[config.mk]
export PLATFORM = ihp-sg13g2
export DESIGN_NAME = input_conditioner_2ch
export DESIGN_NICKNAME = d
export VERILOG_FILES = /design/src/rtl/input_conditioner_2ch_pkg.sv /design/src/rtl/input_conditioner_2ch_debounce_channel.sv /design/src/rtl/input_conditioner_2ch.sv
export SDC_FILE = /design/constraint.sdc
export NUM_CORES = 1
export LEC_CHECK = 0
export BUFFER_PORTS_ARGS = -buffer_cell sg13g2_buf_2
export CAP_MARGIN = 15
export CORE_AREA = 25 25 88 91
export DETAILED_ROUTE_END_ITERATION = 12
export DIE_AREA = 0 0 113 116
export PLACE_DENSITY = 0.66
export SLEW_MARGIN = 10
export SYNTH_ARGS = -nofsm -noshare
export SYNTH_HDL_FRONTEND = slang
export SYNTH_SLANG_ARGS = --single-unit
[constraint.sdc]
create_clock -name clk -period 0.8 [get_ports clk]
set_clock_uncertainty 0.15 [all_clocks]
set_input_delay 0.08 -clock clk [delete_from_list [all_inputs] [get_ports clk]]
set_output_delay 0.08 -clock clk [all_outputs]
set_load 0.05 [all_outputs]
[src/rtl/input_conditioner_2ch_pkg.sv]
// Shared constants for the two-channel input conditioner: default debounce
// window, synchroniser depth and the counter-width helper.
`ifndef CONDITIONER_DEFS_VH
`define CONDITIONER_DEFS_VH
`define COND_DEFAULT_DEBOUNCE 16
`define COND_SYNC_DEPTH 2
`endif

package input_conditioner_2ch_pkg;

    localparam int DEFAULT_DEBOUNCE = `COND_DEFAULT_DEBOUNCE;
    localparam int SYNC_DEPTH       = `COND_SYNC_DEPTH;

    // One spare bit above $clog2 so the terminal count always fits.
    function automatic int cnt_width(input int cycles);
        return $clog2(cycles) + 1;
    endfunction

endpackage

[src/rtl/input_conditioner_2ch_debounce_channel.sv]
// One conditioner channel: two-flop synchroniser, persistence counter and
// registered one-cycle rise/fall pulses.
module debounce_channel
    import input_conditioner_2ch_pkg::*;
#(
    parameter int   DEBOUNCE_CYCLES = DEFAULT_DEBOUNCE,
    parameter int   CNT_W           = cnt_width(DEBOUNCE_CYCLES),
    parameter logic INIT_LEVEL      = 1'b0
) (
    input  logic clk,
    input  logic rst_n,
    input  logic raw,
    output logic clean,
    output logic rise,
    output logic fall
);

    localparam logic [CNT_W-1:0] CNT_LAST = CNT_W'(DEBOUNCE_CYCLES - 1);

    logic [SYNC_DEPTH-1:0] r_sync;
    logic [CNT_W-1:0]      r_cnt;
    logic                  r_clean;
    logic                  r_rise;
    logic                  r_fall;
    logic                  w_synced;

    genvar gi;
    generate
        for (gi = 0; gi < SYNC_DEPTH; gi++) begin : g_sync
            if (gi == 0) begin : g_first
                always_ff @(posedge clk or negedge rst_n) begin
                    if (!rst_n) r_sync[0] <= INIT_LEVEL;
                    else        r_sync[0] <= raw;
                end
            end else begin : g_next
                always_ff @(posedge clk or negedge rst_n) begin
                    if (!rst_n) r_sync[gi] <= INIT_LEVEL;
                    else        r_sync[gi] <= r_sync[gi-1];
                end
            end
        end
    endgenerate

    assign w_synced = r_sync[SYNC_DEPTH-1];

    // The count only ever advances while the synced level disagrees with the
    // accepted one, so it is cleared by either agreement or acceptance.
    always_ff @(posedge clk or negedge rst_n) begin
        if (!rst_n) begin
            r_cnt   <= '0;
            r_clean <= INIT_LEVEL;
            r_rise  <= 1'b0;
            r_fall  <= 1'b0;
        end else begin
            r_rise <= 1'b0;
            r_fall <= 1'b0;
            if (w_synced == r_clean) begin
                r_cnt <= '0;
            end else if (r_cnt == CNT_LAST) begin
                r_cnt   <= '0;
                r_clean <= w_synced;
                r_rise  <= w_synced;
                r_fall  <= ~w_synced;
            end else begin
                r_cnt <= r_cnt + 1'b1;
            end
        end
    end

    assign clean = r_clean;
    assign rise  = r_rise;
    assign fall  = r_fall;

endmodule

[src/rtl/input_conditioner_2ch.sv]
// Two independent debounce channels feeding the downstream in1/in2 stage.
module input_conditioner_2ch
    import input_conditioner_2ch_pkg::*;
#(
    parameter int   DEBOUNCE_CYCLES = DEFAULT_DEBOUNCE,
    parameter logic INIT_LEVEL      = 1'b0
) (
    input  logic clk,
    input  logic rst_n,
    input  logic raw_in1,
    input  logic raw_in2,
    output logic in1_clean,
    output logic in2_clean,
    output logic in1_rise,
    output logic in1_fall,
    output logic in2_rise,
    output logic in2_fall
);

    localparam int CNT_W = cnt_width(DEBOUNCE_CYCLES);

    debounce_channel #(
        .DEBOUNCE_CYCLES (DEBOUNCE_CYCLES),
        .CNT_W           (CNT_W),
        .INIT_LEVEL      (INIT_LEVEL)
    ) u_ch1 (
        .clk   (clk),
        .rst_n (rst_n),
        .raw   (raw_in1),
        .clean (in1_clean),
        .rise  (in1_rise),
        .fall  (in1_fall)
    );

    debounce_channel #(
        .DEBOUNCE_CYCLES (DEBOUNCE_CYCLES),
        .CNT_W           (CNT_W),
        .INIT_LEVEL      (INIT_LEVEL)
    ) u_ch2 (
        .clk   (clk),
        .rst_n (rst_n),
        .raw   (raw_in2),
        .clean (in2_clean),
        .rise  (in2_rise),
        .fall  (in2_fall)
    );

endmodule

* Yosys cells after proc, flatten, opt, wreduce, memory -nomap -nowiden
Index checks and enable logic that the tools add are counted.
** Cells by class
- Add/sub/neg operators :: 2
- Multiply operators :: 0
- Divide/modulo/power cells :: 0
- Order comparisons :: 0
- Equality and inequality tests :: 4
- Shift-type cells :: 0
- Muxes and demuxes :: 12
- Bitwise operators :: 4
- Reductions and logical operators :: 2
** Operator list (number)
- 5-bit two-way mux :: 4
- 5-bit by 1-bit adder with 5-bit output, second input constant :: 2
- 5-bit by 4-bit == test with 1-bit output, second input constant :: 2
- 1-bit two-way mux :: 8
- 1-bit inverter :: 4
- 2-bit AND reduction :: 2
- 1-bit == test :: 2
** Storage, ports and cells
- Bits in registers :: 20
- Bits in latches :: 0
- RAM bits :: 0
- Memory bits (read-only) :: 0
- Bits of input ports :: 4
- Output and inout bits :: 6
- Logic and storage cells :: 36
- Memories :: 0

* Logic depth before layout (Yosys ltp)
Gate-level depths: netlist (run 1).
- Depth in word-level cells :: 3
- Gate-level depth with buffers :: 3
- Depth with buffers taken out :: 3

* By module
A second synthesis (run 1) with hierarchy kept.
** Second synthesis, totals
- Cells, all modules :: 56
- Area, all modules :: 1353.5 sq um
** Modules (own cells, without submodules)
- debounce_channel :: instances 2, cells an instance 28, area an instance 676.8 sq um, sequential area each 489.9 sq um

* Worst setup path before layout (run 1)
No wires, ideal clock.
- Path type :: register to register
- Start :: reg u_ch1.r_clean (netlist: u_ch1.clean)
- End :: reg u_ch1.r_cnt[4]
- Library setup time :: 116 ps
- Arrival time :: 672 ps
- Data required time :: 534 ps
- Path slack :: -138 ps
- Cell stages (with the launch flop) :: 4
- Buffers on the path :: 0
- Period minus slack after synthesis :: 938 ps
- Cells stage by stage :: dfrbpq_1 > xnor2_1 > nor2b_1 > and2_1
** On the way
- Word-level cells in the longest chain between the ends :: 2
** RTL lines
- start: declaration :: RTL line input_conditioner_2ch_debounce_channel.sv:22 : logic r_clean;
- start signal: assignment :: RTL line input_conditioner_2ch_debounce_channel.sv:61 : r_clean <= w_synced;
- 1-bit == test :: RTL line input_conditioner_2ch_debounce_channel.sv:57 : if (w_synced == r_clean) begin
- 5-bit two-way mux :: RTL line input_conditioner_2ch_debounce_channel.sv:57
- end signal: assignment :: RTL line input_conditioner_2ch_debounce_channel.sv:65 : r_cnt <= r_cnt + 1'b1;
- end: declaration :: RTL line input_conditioner_2ch_debounce_channel.sv:21 : logic [CNT_W-1:0] r_cnt;
No other way between the ends.
A chain may end at the register's enable or synchronous reset.

* Worst setup path after layout (run 1)
- Start :: reg u_ch2.r_cnt[3]
- End :: reg u_ch2.r_clean (netlist: u_ch2.clean)
** On the way
- Word-level cells in the longest chain between the ends :: 2
** RTL lines
- start: declaration :: RTL line input_conditioner_2ch_debounce_channel.sv:21
- start signal: assignment :: RTL line input_conditioner_2ch_debounce_channel.sv:65
- 5-bit by 4-bit == test with 1-bit output :: RTL line input_conditioner_2ch_debounce_channel.sv:59 : end else if (r_cnt == CNT_LAST) begin
- 2-bit AND reduction (no line)
- end signal: assignment :: RTL line input_conditioner_2ch_debounce_channel.sv:61
- end: declaration :: RTL line input_conditioner_2ch_debounce_channel.sv:22
No other way between the ends.

==> tab_implementation.tex, run 1 <==
\begin{tabular}{lr}
\hline
Metric & Value \\
\hline
\multicolumn{2}{l}{\textbf{CTS}} \\
Insertion delay to the later sink of the worst-skew pair & 180 ps \\
Number of clock sinks seen by CTS & 20 \\
TritonCTS Buffers & 5 \\
Clock root buffer & buf\_2 \\
Level count of the clock H-tree & 2 \\
Maximum buffer depth of the clock tree & 2 \\
Clock-pin slew on the worst setup and hold paths & $\sim$60 ps \\
CTS tree & done \\
\multicolumn{2}{l}{\textbf{Yosys}} \\
Synth Warn \# & 1 \\
Avg Synthesized Cell Area & 24.2 µm² \\
Seq/Total Area, Yosys & 72.2\% \\
Unique cell type count in the Yosys netlist & 14 \\
Post-synthesis cell count & between 50 and 60 \\
Post-synth net total & 60 \\
Count of state elements after synthesis & 20 \\
Mapped Area & 1360 µm² \\
\multicolumn{2}{l}{\textbf{Pwr}} \\
Switching power summed over all nets & approximately 0.24 mW \\
Max IR drop VDD & 8.28 mV \\
Reported leakage power & 151 nW \\
Total power divided by cell area & 1010 nW/µm² \\
Sw frac & 13.4\% \\
Relative contribution of sequential cells to total power & 77.0\% \\
Proportion of power drawn by the clock network & 18.2\% \\
Internal power & 1.57 mW \\
Comb pwr share & 4.8\% \\
\multicolumn{2}{l}{\textbf{Die}} \\
Starting density of the core & 33.8\% \\
Die Footprint & 13100 µm² \\
Chip width & 113 µm \\
CORE AREA & about 4000 µm² \\
Vertical die dimension & 116 µm \\
Cell row count & 17 \\
\# IOs & 10 \\
Tapcell count & 0 \\
\multicolumn{2}{l}{\textbf{Detailed routing}} \\
WL Metal2 & between 800 and 900 µm \\
Overall via count from detail\_route & 487 \\
Total Routed Length & 1700 µm \\
Ratio of routed vias to standard cells & 5.41 \\
Routed Antenna Nets & 0 \\
First DRT Iteration DRCs & 8 \\
Length of the first detailed-routing pass in iterations & 2 \\
Post-DR wirelength/cell & 18.9 µm \\
\# DRC & 0 \\
Length of routed Metal4 wiring & 0 µm \\
Routed wire length on Metal3 & 815 µm \\
\multicolumn{2}{l}{\textbf{Layout}} \\
Final net count & 95 \\
Core utilization of the finished layout & 44.7\% \\
Area taken by flip-flops and latches & 996 µm² \\
Fraction of final layout cells sized beyond drive strength 1 & 40.0\% \\
Fill cells & 236 \\
Total non-filler cell area in the finished layout & 1790 µm² \\
Post-synthesis to final-layout area growth & 32.0\% \\
Ant diodes & 0 \\
Multi-input logic area & between 300 and 400 µm² \\
\multicolumn{2}{l}{\textbf{Run status}} \\
Violated checks & setup timing \\
Run status & finished, violations left \\
\multicolumn{2}{l}{\textbf{STA}} \\
Endpoints failing setup & 10 \\
Final Hold Viols & 0 \\
Worst setup margin & -64.1 ps \\
RSZ-0062 raised after global routing & true \\
Pins over their slew limit & 0 \\
Final Critical Period & 864 ps \\
Post-route fraction of the period consumed by the critical path & 108\% \\
Worst slew margin relative to its limit & between 90\% and 100\% \\
Max-fanout violation count & 0 \\
Max Clk Rate & 1.16 GHz \\
Worst slew pin tran & 226 ps \\
\multicolumn{2}{l}{\textbf{Global route}} \\
Global-route wire length before repair & 2860 µm \\
Overflow left after global routing & 0 \\
Pin count of the biggest net entering global routing & 9 \\
Overall global routing resource usage & 2.02\% \\
Via count of the first global-routing pass & 513 \\
Antenna violations before repair & 0 \\
\multicolumn{2}{l}{\textbf{Worst setup path}} \\
Data required time of the worst path & 720 ps \\
Critical path startpoint & u\_ch2.r\_cnt[3] \\
Slack of the worst reg-to-reg path & -60 ps \\
Crit path launch type & register \\
Peak fanout along the critical path & 2 \\
Worst Setup Path Type & register to register \\
RR Startpoint & u\_ch2.r\_cnt[3] \\
Crit. End Element & register \\
Worst EP arrival & around 780 ps \\
\multicolumn{2}{l}{\textbf{Placed design}} \\
Port buffer count & 9 \\
Post-Place Worst Slack & -69.7 ps \\
Final estimated routing congestion in global placement & 0.488 \\
DP Wirelength & between 1000 and 1500 µm \\
Placed Instance Area & 1570 µm² \\
\multicolumn{2}{l}{\textbf{Worst hold path}} \\
Hold Startpoint & u\_ch2.r\_sync[0] \\
Worst hold path type & register to register \\
\multicolumn{2}{l}{\textbf{Flow run}} \\
Count of maximum capacitance violations & 0 \\
\hline
\end{tabular}
==> metrics by stage <==
| stage | hold slack [ps] | instances | TNS, ps | power [mW] |
|---|---|---|---|---|
| after detailed placement | 22.7 | 80 | -322 | 1.48 |
| after CTS | 49.5 | 90 | -418 | 1.82 |
| after global placement | 22.7 | 80 | -262 | 1.48 |
| after floorplan | -37.8 | 56 | -225 | 1.44 |
| final | 49.1 | 90 | -355 | 1.81 |
| after global routing | 42.3 | 90 | -1140 | 1.87 |
==> synth_stat cells <==
master / instances / area share, %
nor2_1: 9 / 4.8
and3_1: 2 / 1.9
dfrbpq_1: 20 / 72
inv_1: 2 / 0.80
xnor2_1: 4 / 4.3
and2_1: 1 / 0.67
nand4_1: 2 / 1.6
xor2_1: 4 / 4.3
nor4_1: 2 / 1.6
nand3_1: 2 / 1.3
nor2b_1: 1 / 0.67
nand2_1: 3 / 1.6
mux2_1: 2 / 2.7
nor2_2: 2 / 1.6
==> area by class of cell <==
cell class | instances | share of cell area (%)
Inverter | 2 | 0.608
Sequential cell | 20 | 55.6
Multi-Input combinational cell | 34 | 21.5
Timing Repair Buffer | 28 | 19.4
Clock buffer | 6 | 2.94
==> worst max-delay path, cell delays in order (launching register included) <==
cell and delay, ps:
dfrbpq_1 190, nand4_1 160, nor2_2 100, mux2_1 160
==> placed cells by master (no fill, tap or decap) <==
master	count
nor4_1	1
nand2_2	1
buf_8	3
nand3_1	2
xor2_1	4
buf_16	1
nor4_2	1
and3_1	2
buf_4	1
dfrbpq_1	11
xnor2_1	4
mux2_1	2
nor2_2	3
dfrbpq_2	9
buf_2	17
nor2b_1	1
nand2_1	2
and2_1	1
nor2_1	8
dlygate4sd3_1	3
nand4_1	2
inv_1	2
buf_1	9
==> final timing paths <==
path,cells past startpoint,endpoint
min in group asynchronous,2,u_ch1.fall
hold reg to reg,0,u_ch2.w_synced
setup reg to reg,3,u_ch2.clean
setup / recovery,3,u_ch2.clean
hold / removal,0,u_ch2.w_synced
max in group asynchronous,2,u_ch1.r_cnt[3]
==> sequential cells by signal (all words and copies together), names as in the netlist <==
register and count:
u_ch2.rise 1, u_ch2.r_sync 1, u_ch2.w_synced 1, u_ch2.r_cnt 5
u_ch1.r_sync 1, u_ch2.fall 1, u_ch1.fall 1, u_ch1.rise 1
u_ch1.clean 1, u_ch1.r_cnt 5, u_ch1.w_synced 1, u_ch2.clean 1
==> cell families (layout without fill, tap and decap cells) <==
family                    Yosys count  after routing  synth area share [%]
DFF                                20             20                  72.2
and+or+nand+nor                    24             24                  15.8
buffers and inverters               2             36                 0.802
muxes                               2              2                  2.67
xor gates and xnor gates            8              8                  8.56
==> metal layers <==
metal	track usage (%)	part of all wire, %	vias up
Metal5	0	0	-
Metal4	0	0	0
Metal3	3.42	48	0
Metal2	4.78	52	218
Metal1	-	-	269
==> timing repair <==
item	4_1_cts	5_1_grt
hold endpoints to repair	6	0
pin swaps	6	8
endpoints found under the setup margin	11	17
hold buffers	3	0
gates resized for setup	8	9
setup buffers	1	0
==> power groups by stage <==
stage / registers (mW) / clock network, mW / logic (mW)
2_1_floorplan: 1.42 / 0 / 0.0231
3_3_place_gp: 1.41 / 0 / 0.0686
3_5_place_dp: 1.41 / 0 / 0.0690
4_1_cts: 1.39 / 0.341 / 0.0859
5_1_grt: 1.39 / 0.384 / 0.0972
6_report: 1.39 / 0.329 / 0.0878
Power figures use the tool's default switching activity.
==> run 2: changes to the inputs <==
- PLACE_DENSITY: 0.66 -> 0.64
- clock period: 0.8 -> 1.1 ns (I/O delays scaled with it)
==> run 2 against run 1 <==
  * The run now ends clean
  * Fmax decreased by 15%
  * Critical path depth stayed put
  * Global-route usage is 0.086 points lower
  * Final area shrank 14%
  * First-iteration DRC count shrank 38%
==> tab_implementation.tex, run 2 (same netlist as run 1, synthesis figures left out) <==
\begin{tabular}{lr}
\hline
Metric & Value \\
\hline
\multicolumn{2}{l}{\textbf{CTS}} \\
Maximum buffer depth of the clock tree & 2 \\
Clock root buffer & buf\_2 \\
TritonCTS Buffers & 5 \\
Level count of the clock H-tree & 2 \\
Clock-pin slew on the worst setup and hold paths & 50 ps \\
CTS tree & done \\
Insertion delay to the later sink of the worst-skew pair & 180 ps \\
Number of clock sinks seen by CTS & 20 \\
\multicolumn{2}{l}{\textbf{Layout}} \\
Highest-count cells in the layout ignoring fill and taps & 20 x dfrbpq\_1, 15 x buf\_2, 9 x nor2\_1 \\
Largest registers & u\_ch1.r\_cnt (5), u\_ch2.r\_cnt (5) \\
Area taken by flip-flops and latches & 980 µm² \\
Multi-input logic area & 367 µm² \\
Fraction of final layout cells sized beyond drive strength 1 & a little under a quarter \\
Fill cells & 246 \\
Most common cell after layout, fill and taps aside & dfrbpq\_1 \\
Ant diodes & 0 \\
Post-synthesis to final-layout area growth & 13.0\% \\
Non-filler instance count after layout & 74 \\
Final net count & 80 \\
\multicolumn{2}{l}{\textbf{Pwr}} \\
Total power draw & approximately 1.3 mW \\
Max IR drop VDD & 5.62 mV \\
Reported leakage power & 162 nW \\
Total power divided by cell area & 833 nW/µm² \\
\multicolumn{2}{l}{\textbf{Die}} \\
Die Footprint & about 13000 µm² \\
Tapcell count & 0 \\
\# IOs & 10 \\
CORE AREA & 4010 µm² \\
Starting density of the core & 33.8\% \\
Chip width & 113 µm \\
Cell row count & 17 \\
Vertical die dimension & 116 µm \\
\multicolumn{2}{l}{\textbf{Global route}} \\
Antenna violations before repair & 0 \\
Overflow left after global routing & 0 \\
Overall global routing resource usage & under 10\% \\
Pin count of the biggest net entering global routing & 9 \\
Via count of the first global-routing pass & 449 \\
Global-route wire length before repair & 2640 µm \\
\multicolumn{2}{l}{\textbf{Placed design}} \\
Port buffer count & 9 \\
Post-Place Worst Slack & 88.4 ps \\
Placed Instances & 67 \\
Final estimated routing congestion in global placement & 0.486 \\
DP Wirelength & 1190 µm \\
\multicolumn{2}{l}{\textbf{Detailed routing}} \\
Total Routed Length & $\sim$1600 µm \\
Post-DR wirelength/cell & 21.7 µm \\
Routed Antenna Nets & 0 \\
Length of the first detailed-routing pass in iterations & 4 \\
\# DRC & 0 \\
First DRT Iteration DRCs & 5 \\
Overall via count from detail\_route & 417 \\
Ratio of routed vias to standard cells & 5.64 \\
\multicolumn{2}{l}{\textbf{Worst setup path}} \\
Slack of the worst reg-to-reg path & 90 ps \\
Data required time of the worst path & 1020 ps \\
Worst EP arrival & 930 ps \\
Crit path launch type & register \\
Crit. End Element & register \\
Peak fanout along the critical path & 5 \\
Reg2reg end & u\_ch2.clean \\
Worst setup path endpoint & u\_ch2.clean \\
RR Startpoint & u\_ch2.r\_cnt[0] \\
Worst Setup Path Type & register to register \\
Critical path startpoint & u\_ch2.r\_cnt[0] \\
Worst-case reg-to-reg path depth & 3 \\
\multicolumn{2}{l}{\textbf{STA}} \\
Pins over their slew limit & 0 \\
Max Clk Rate & 0.987 GHz \\
Final Hold Viols & 0 \\
Total negative setup slack & 0 ps \\
Worst setup margin & 86.5 ps \\
Worst slew margin relative to its limit & roughly nine tenths \\
Max-fanout violation count & 0 \\
Post-route fraction of the period consumed by the critical path & 92.1\% \\
RSZ-0062 raised after global routing & false \\
Final Critical Period & 1010 ps \\
Worst slew pin tran & 211 ps \\
Endpoints failing setup & 0 \\
\multicolumn{2}{l}{\textbf{Flow run}} \\
Count of maximum capacitance violations & 0 \\
\multicolumn{2}{l}{\textbf{Worst hold path}} \\
Worst hold path type & primary input to async pin \\
\multicolumn{2}{l}{\textbf{Run status}} \\
Run status & finished clean \\
\hline
\end{tabular}
## run 2: layer usage
metal	GRT usage, %	wire (µm)
Metal2	4.43	870
Metal5	0	0
Metal4	0	5
Metal3	3.39	730
## run 2: repair_timing
action	CTS	global route
resized for setup	0	0
hold endpoints to repair	2	0
setup buffers	0	0
hold buffers	2	0
## run 2: metrics by stage
stage / area [µm²] / hold slack (ps) / util, %
after floorplan: 1360 / -7.77 / -
after global placement: 1460 / 34.1 / 36.3
after detailed placement: 1460 / 34.2 / 36.3
after CTS: 1530 / 19.9 / 38.2
after global routing: 1530 / 7.83 / 38.2
final: 1530 / 22.3 / 38.2
## run 2: final cells by class
class                           count  share of cell area [%]
Sequential cell                    20                    63.9
Multi-Input combinational cell     34                    23.9
Timing Repair Buffer               13                    8.52
Clock buffer                        5                    2.96
Inverter                            2                   0.710
## run 2: power by group
part,switching [mW],internal (mW)
clock,0.135,0.0903
combinational,0.0183,0.0185
sequential,0.0141,1.00
total,0.167,1.11
## run 2: worst min-delay path by stage
stage                                from               to  cells past startpoint
final                               rst_n  u_ch2.r_sync[0]                      1
after detailed placement  u_ch1.r_sync[0]   u_ch1.w_synced                      0
after CTS                           rst_n  u_ch2.r_sync[0]                      1
after global routing                rst_n   u_ch2.r_cnt[4]                      1
after global placement    u_ch1.r_sync[0]   u_ch1.w_synced                      0
after floorplan                   raw_in1  u_ch1.r_sync[0]                      0
## run 2: critical path, cell delays in order (launching register included)
cell,delay [ps]
dfrbpq_1,240
nand4_1,240
nor2_2,110
mux2_1,170
==> run 3: changes to the inputs <==
- ABC_AREA: not set -> 1
- PLACE_DENSITY: 0.64 -> 0.65
==> run 3 against run 2 <==
  * Sequential cell count is the same
  * Largest power group unchanged
  * Combinational power grew 9.5%
  * Setup slack gained 140 ps
==> tab_implementation.tex, run 3 <==
\begin{tabular}{lr}
\hline
Metric & Value \\
\hline
\multicolumn{2}{l}{\textbf{Run status}} \\
Run status & finished clean \\
\multicolumn{2}{l}{\textbf{Worst setup path}} \\
Worst Setup Path Type & register to register \\
Number of buffer and inverter stages on the critical path & 0 \\
Library cell contributing the largest single delay on the critical path & dfrbpq\_1 \\
Critical path startpoint & u\_ch2.r\_cnt[0] \\
RR Startpoint & u\_ch2.r\_cnt[0] \\
Peak fanout along the critical path & 3 \\
Crit path launch type & register \\
Peak per-stage delay on the critical path & $\sim$210 ps \\
Crit. End Element & register \\
Crit path max-delay family & simple AND/OR/NAND/NOR gates \\
Data required time of the worst path & 1000 ps \\
Worst EP arrival & between 700 and 800 ps \\
Critical path cell sequence & nand2\_2 -> nor2\_2 -> nand3\_1 -> nor3\_1 \\
\multicolumn{2}{l}{\textbf{CTS}} \\
Number of gates resized after CTS & 0 \\
Number of clock sinks seen by CTS & 20 \\
Clock-pin slew on the worst setup and hold paths & 50 ps \\
Clock root buffer & buf\_2 \\
Maximum buffer depth of the clock tree & 2 \\
Insertion delay to the later sink of the worst-skew pair & 180 ps \\
Total setup buffers inserted after CTS & 0 \\
Level count of the clock H-tree & 2 \\
TritonCTS Buffers & 5 \\
CTS tree & done \\
\multicolumn{2}{l}{\textbf{Layout}} \\
Most common cell after layout, fill and taps aside & dfrbpq\_1 \\
Core utilization of the finished layout & 39.3\% \\
Final net count & 96 \\
Largest registers & u\_ch1.r\_cnt (5), u\_ch2.r\_cnt (5) \\
Highest-count cells in the layout ignoring fill and taps & 20 x dfrbpq\_1, 14 x buf\_2, 12 x inv\_1, 12 x nor2\_1, 10 x nor3\_1 \\
Fraction of final layout cells sized beyond drive strength 1 & between 20\% and 30\% \\
Ant diodes & 0 \\
Post-synthesis to final-layout area growth & 14.3\% \\
Non-filler instance count after layout & 90 \\
Fill cells & 250 \\
Total non-filler cell area in the finished layout & roughly 1600 µm² \\
\multicolumn{2}{l}{\textbf{Pwr}} \\
Reported leakage power & between 150 and 200 nW \\
Total power divided by cell area & 804 nW/µm² \\
Max IR drop VDD & 3.51 mV \\
\multicolumn{2}{l}{\textbf{Worst hold path}} \\
Worst hold path type & register to register \\
Hold Startpoint & u\_ch2.r\_sync[0] \\
\multicolumn{2}{l}{\textbf{STA}} \\
Final Hold Viols & 0 \\
Worst slew margin relative to its limit & between 90\% and 100\% \\
Total negative setup slack & 0 ps \\
RSZ-0062 raised after global routing & false \\
Pins over their slew limit & 0 \\
Endpoints failing setup & 0 \\
Max Clk Rate & 1.14 GHz \\
Post-route fraction of the period consumed by the critical path & 79.8\% \\
Worst setup margin & 222 ps \\
Final Critical Period & 878 ps \\
Worst slew pin tran & 188 ps \\
Max-fanout violation count & 0 \\
\multicolumn{2}{l}{\textbf{Yosys}} \\
Top-count cell post-synth & dfrbpq\_1 \\
Avg Synthesized Cell Area & between 15 and 20 µm² \\
Area fraction of the dominant cell type after synthesis & $\sim$71\% \\
Dominant register cell in the synthesized netlist & dfrbpq\_1 \\
Post-synthesis cell count & 70 \\
Top post-synthesis cells by area & dfrbpq\_1 71\%, nor3\_1 6.6\%, nor2\_1 6.3\% \\
Unique cell type count in the Yosys netlist & 10 \\
Synth Warn \# & 1 \\
Mapped Area & between 1000 and 1500 µm² \\
Count of state elements after synthesis & 20 \\
Most frequent cells after synthesis & 20 x dfrbpq\_1, 12 x inv\_1, 12 x nor2\_1, 10 x nor3\_1 \\
Leading area contributor after synthesis & dfrbpq\_1 \\
Seq/Total Area, Yosys & 71.1\% \\
Post-synth net total & 74 \\
\multicolumn{2}{l}{\textbf{Detailed routing}} \\
\# DRC & 0 \\
Post-DR wirelength/cell & 18.6 µm \\
Total Routed Length & $\sim$1700 µm \\
Ratio of routed vias to standard cells & 5.42 \\
Routed Antenna Nets & 0 \\
First DRT Iteration DRCs & 38 \\
Overall via count from detail\_route & 488 \\
Length of the first detailed-routing pass in iterations & 2 \\
\multicolumn{2}{l}{\textbf{Global route}} \\
Global-route wire length before repair & between 2000 and 3000 µm \\
Via count of the first global-routing pass & 534 \\
Pin count of the biggest net entering global routing & 8 \\
Overflow left after global routing & 0 \\
Antenna violations before repair & 0 \\
Overall global routing resource usage & 2.11\% \\
\multicolumn{2}{l}{\textbf{Die}} \\
Chip width & 113 µm \\
Starting density of the core & 34.4\% \\
Cell row count & 17 \\
CORE AREA & between 4000 and 5000 µm² \\
\# IOs & 10 \\
Die Footprint & 13100 µm² \\
Vertical die dimension & 116 µm \\
Tapcell count & 0 \\
\multicolumn{2}{l}{\textbf{Placed design}} \\
Post-Place Worst Slack & roughly 240 ps \\
Placed Instances & 82 \\
Placed Instance Area & 1480 µm² \\
Final estimated routing congestion in global placement & 0.486 \\
Port buffer count & 9 \\
DP Wirelength & 1360 µm \\
\multicolumn{2}{l}{\textbf{Flow run}} \\
Count of maximum capacitance violations & 0 \\
\hline
\end{tabular}
[run 3: cell types whose count changed in the layout (fill, tap and decap cells not counted), sizes merged, moves of 2 or more]
cell   before  now
and3        2    0
or2         0    2
nand2       3    6
xnor2       4    2
nand3       2    4
nand4       2    0
nor4        2    0
xor2        4    0
nor3        0   10
nor2       11   14
inv         2   12
mux2        2    0
[run 3: path summary, 6_finish.rpt]
path	to	slack, ps	depth (start not counted)
min	u_ch2.w_synced	50	0
min reg2reg	u_ch2.w_synced	50	0
max reg2reg	u_ch2.rise	220	4
min in group asynchronous	u_ch1.r_sync[0]	320	2
max in group asynchronous	u_ch1.r_cnt[3]	240	3
max	u_ch2.rise	220	4
[run 3: repair_timing]
| item | CTS | global route |
|---|---|---|
| hold endpoints to repair | 3 | 0 |
| hold buffers | 3 | 0 |
| endpoints found under the setup margin | 0 | 0 |
[run 3: metal layers]
layer	track usage [%]	wire length (µm)	share of wire [%]	vias to the layer above
Metal1	-	-	-	273
Metal3	3.75	815	49	2
Metal2	4.78	847	51	213
Metal5	0	0	0	-
Metal4	0	10	0.60	0
[run 3: where the power goes]
part	switching [mW]	internal (mW)
Combinational	0.0221	0.0183
Sequential	0.00831	0.997
Clock	0.132	0.0901
Total	0.162	1.11
[run 3: logic make-up after synthesis]
kind of cell	Yosys count	share of synthesized area (%)
buffers and inverters	12	4.74
XOR/XNOR	2	2.11
flip-flops	20	71.1
AND/OR/NAND/NOR	36	22.1
[run 3: cell type report]
type                            instances  area (µm²)  share of cell area, %
Sequential cell                        20         980                   62.1
Multi-Input combinational cell         38         334                   21.2
Timing Repair Buffer                   15         152                   9.67
Inverter                               12        65.3                   4.14
Clock buffer                            5        45.4                   2.88
[run 3: stage by stage]
| step | power (mW) | hold WS (ps) |
|---|---|---|
| after detailed placement | 1.05 | 35.8 |
| after floorplan | 1.04 | -7.77 |
| after global placement | 1.05 | 36.2 |
| after global routing | 1.31 | 54.2 |
| after CTS | 1.28 | 51.1 |
| final | 1.27 | 49.0 |
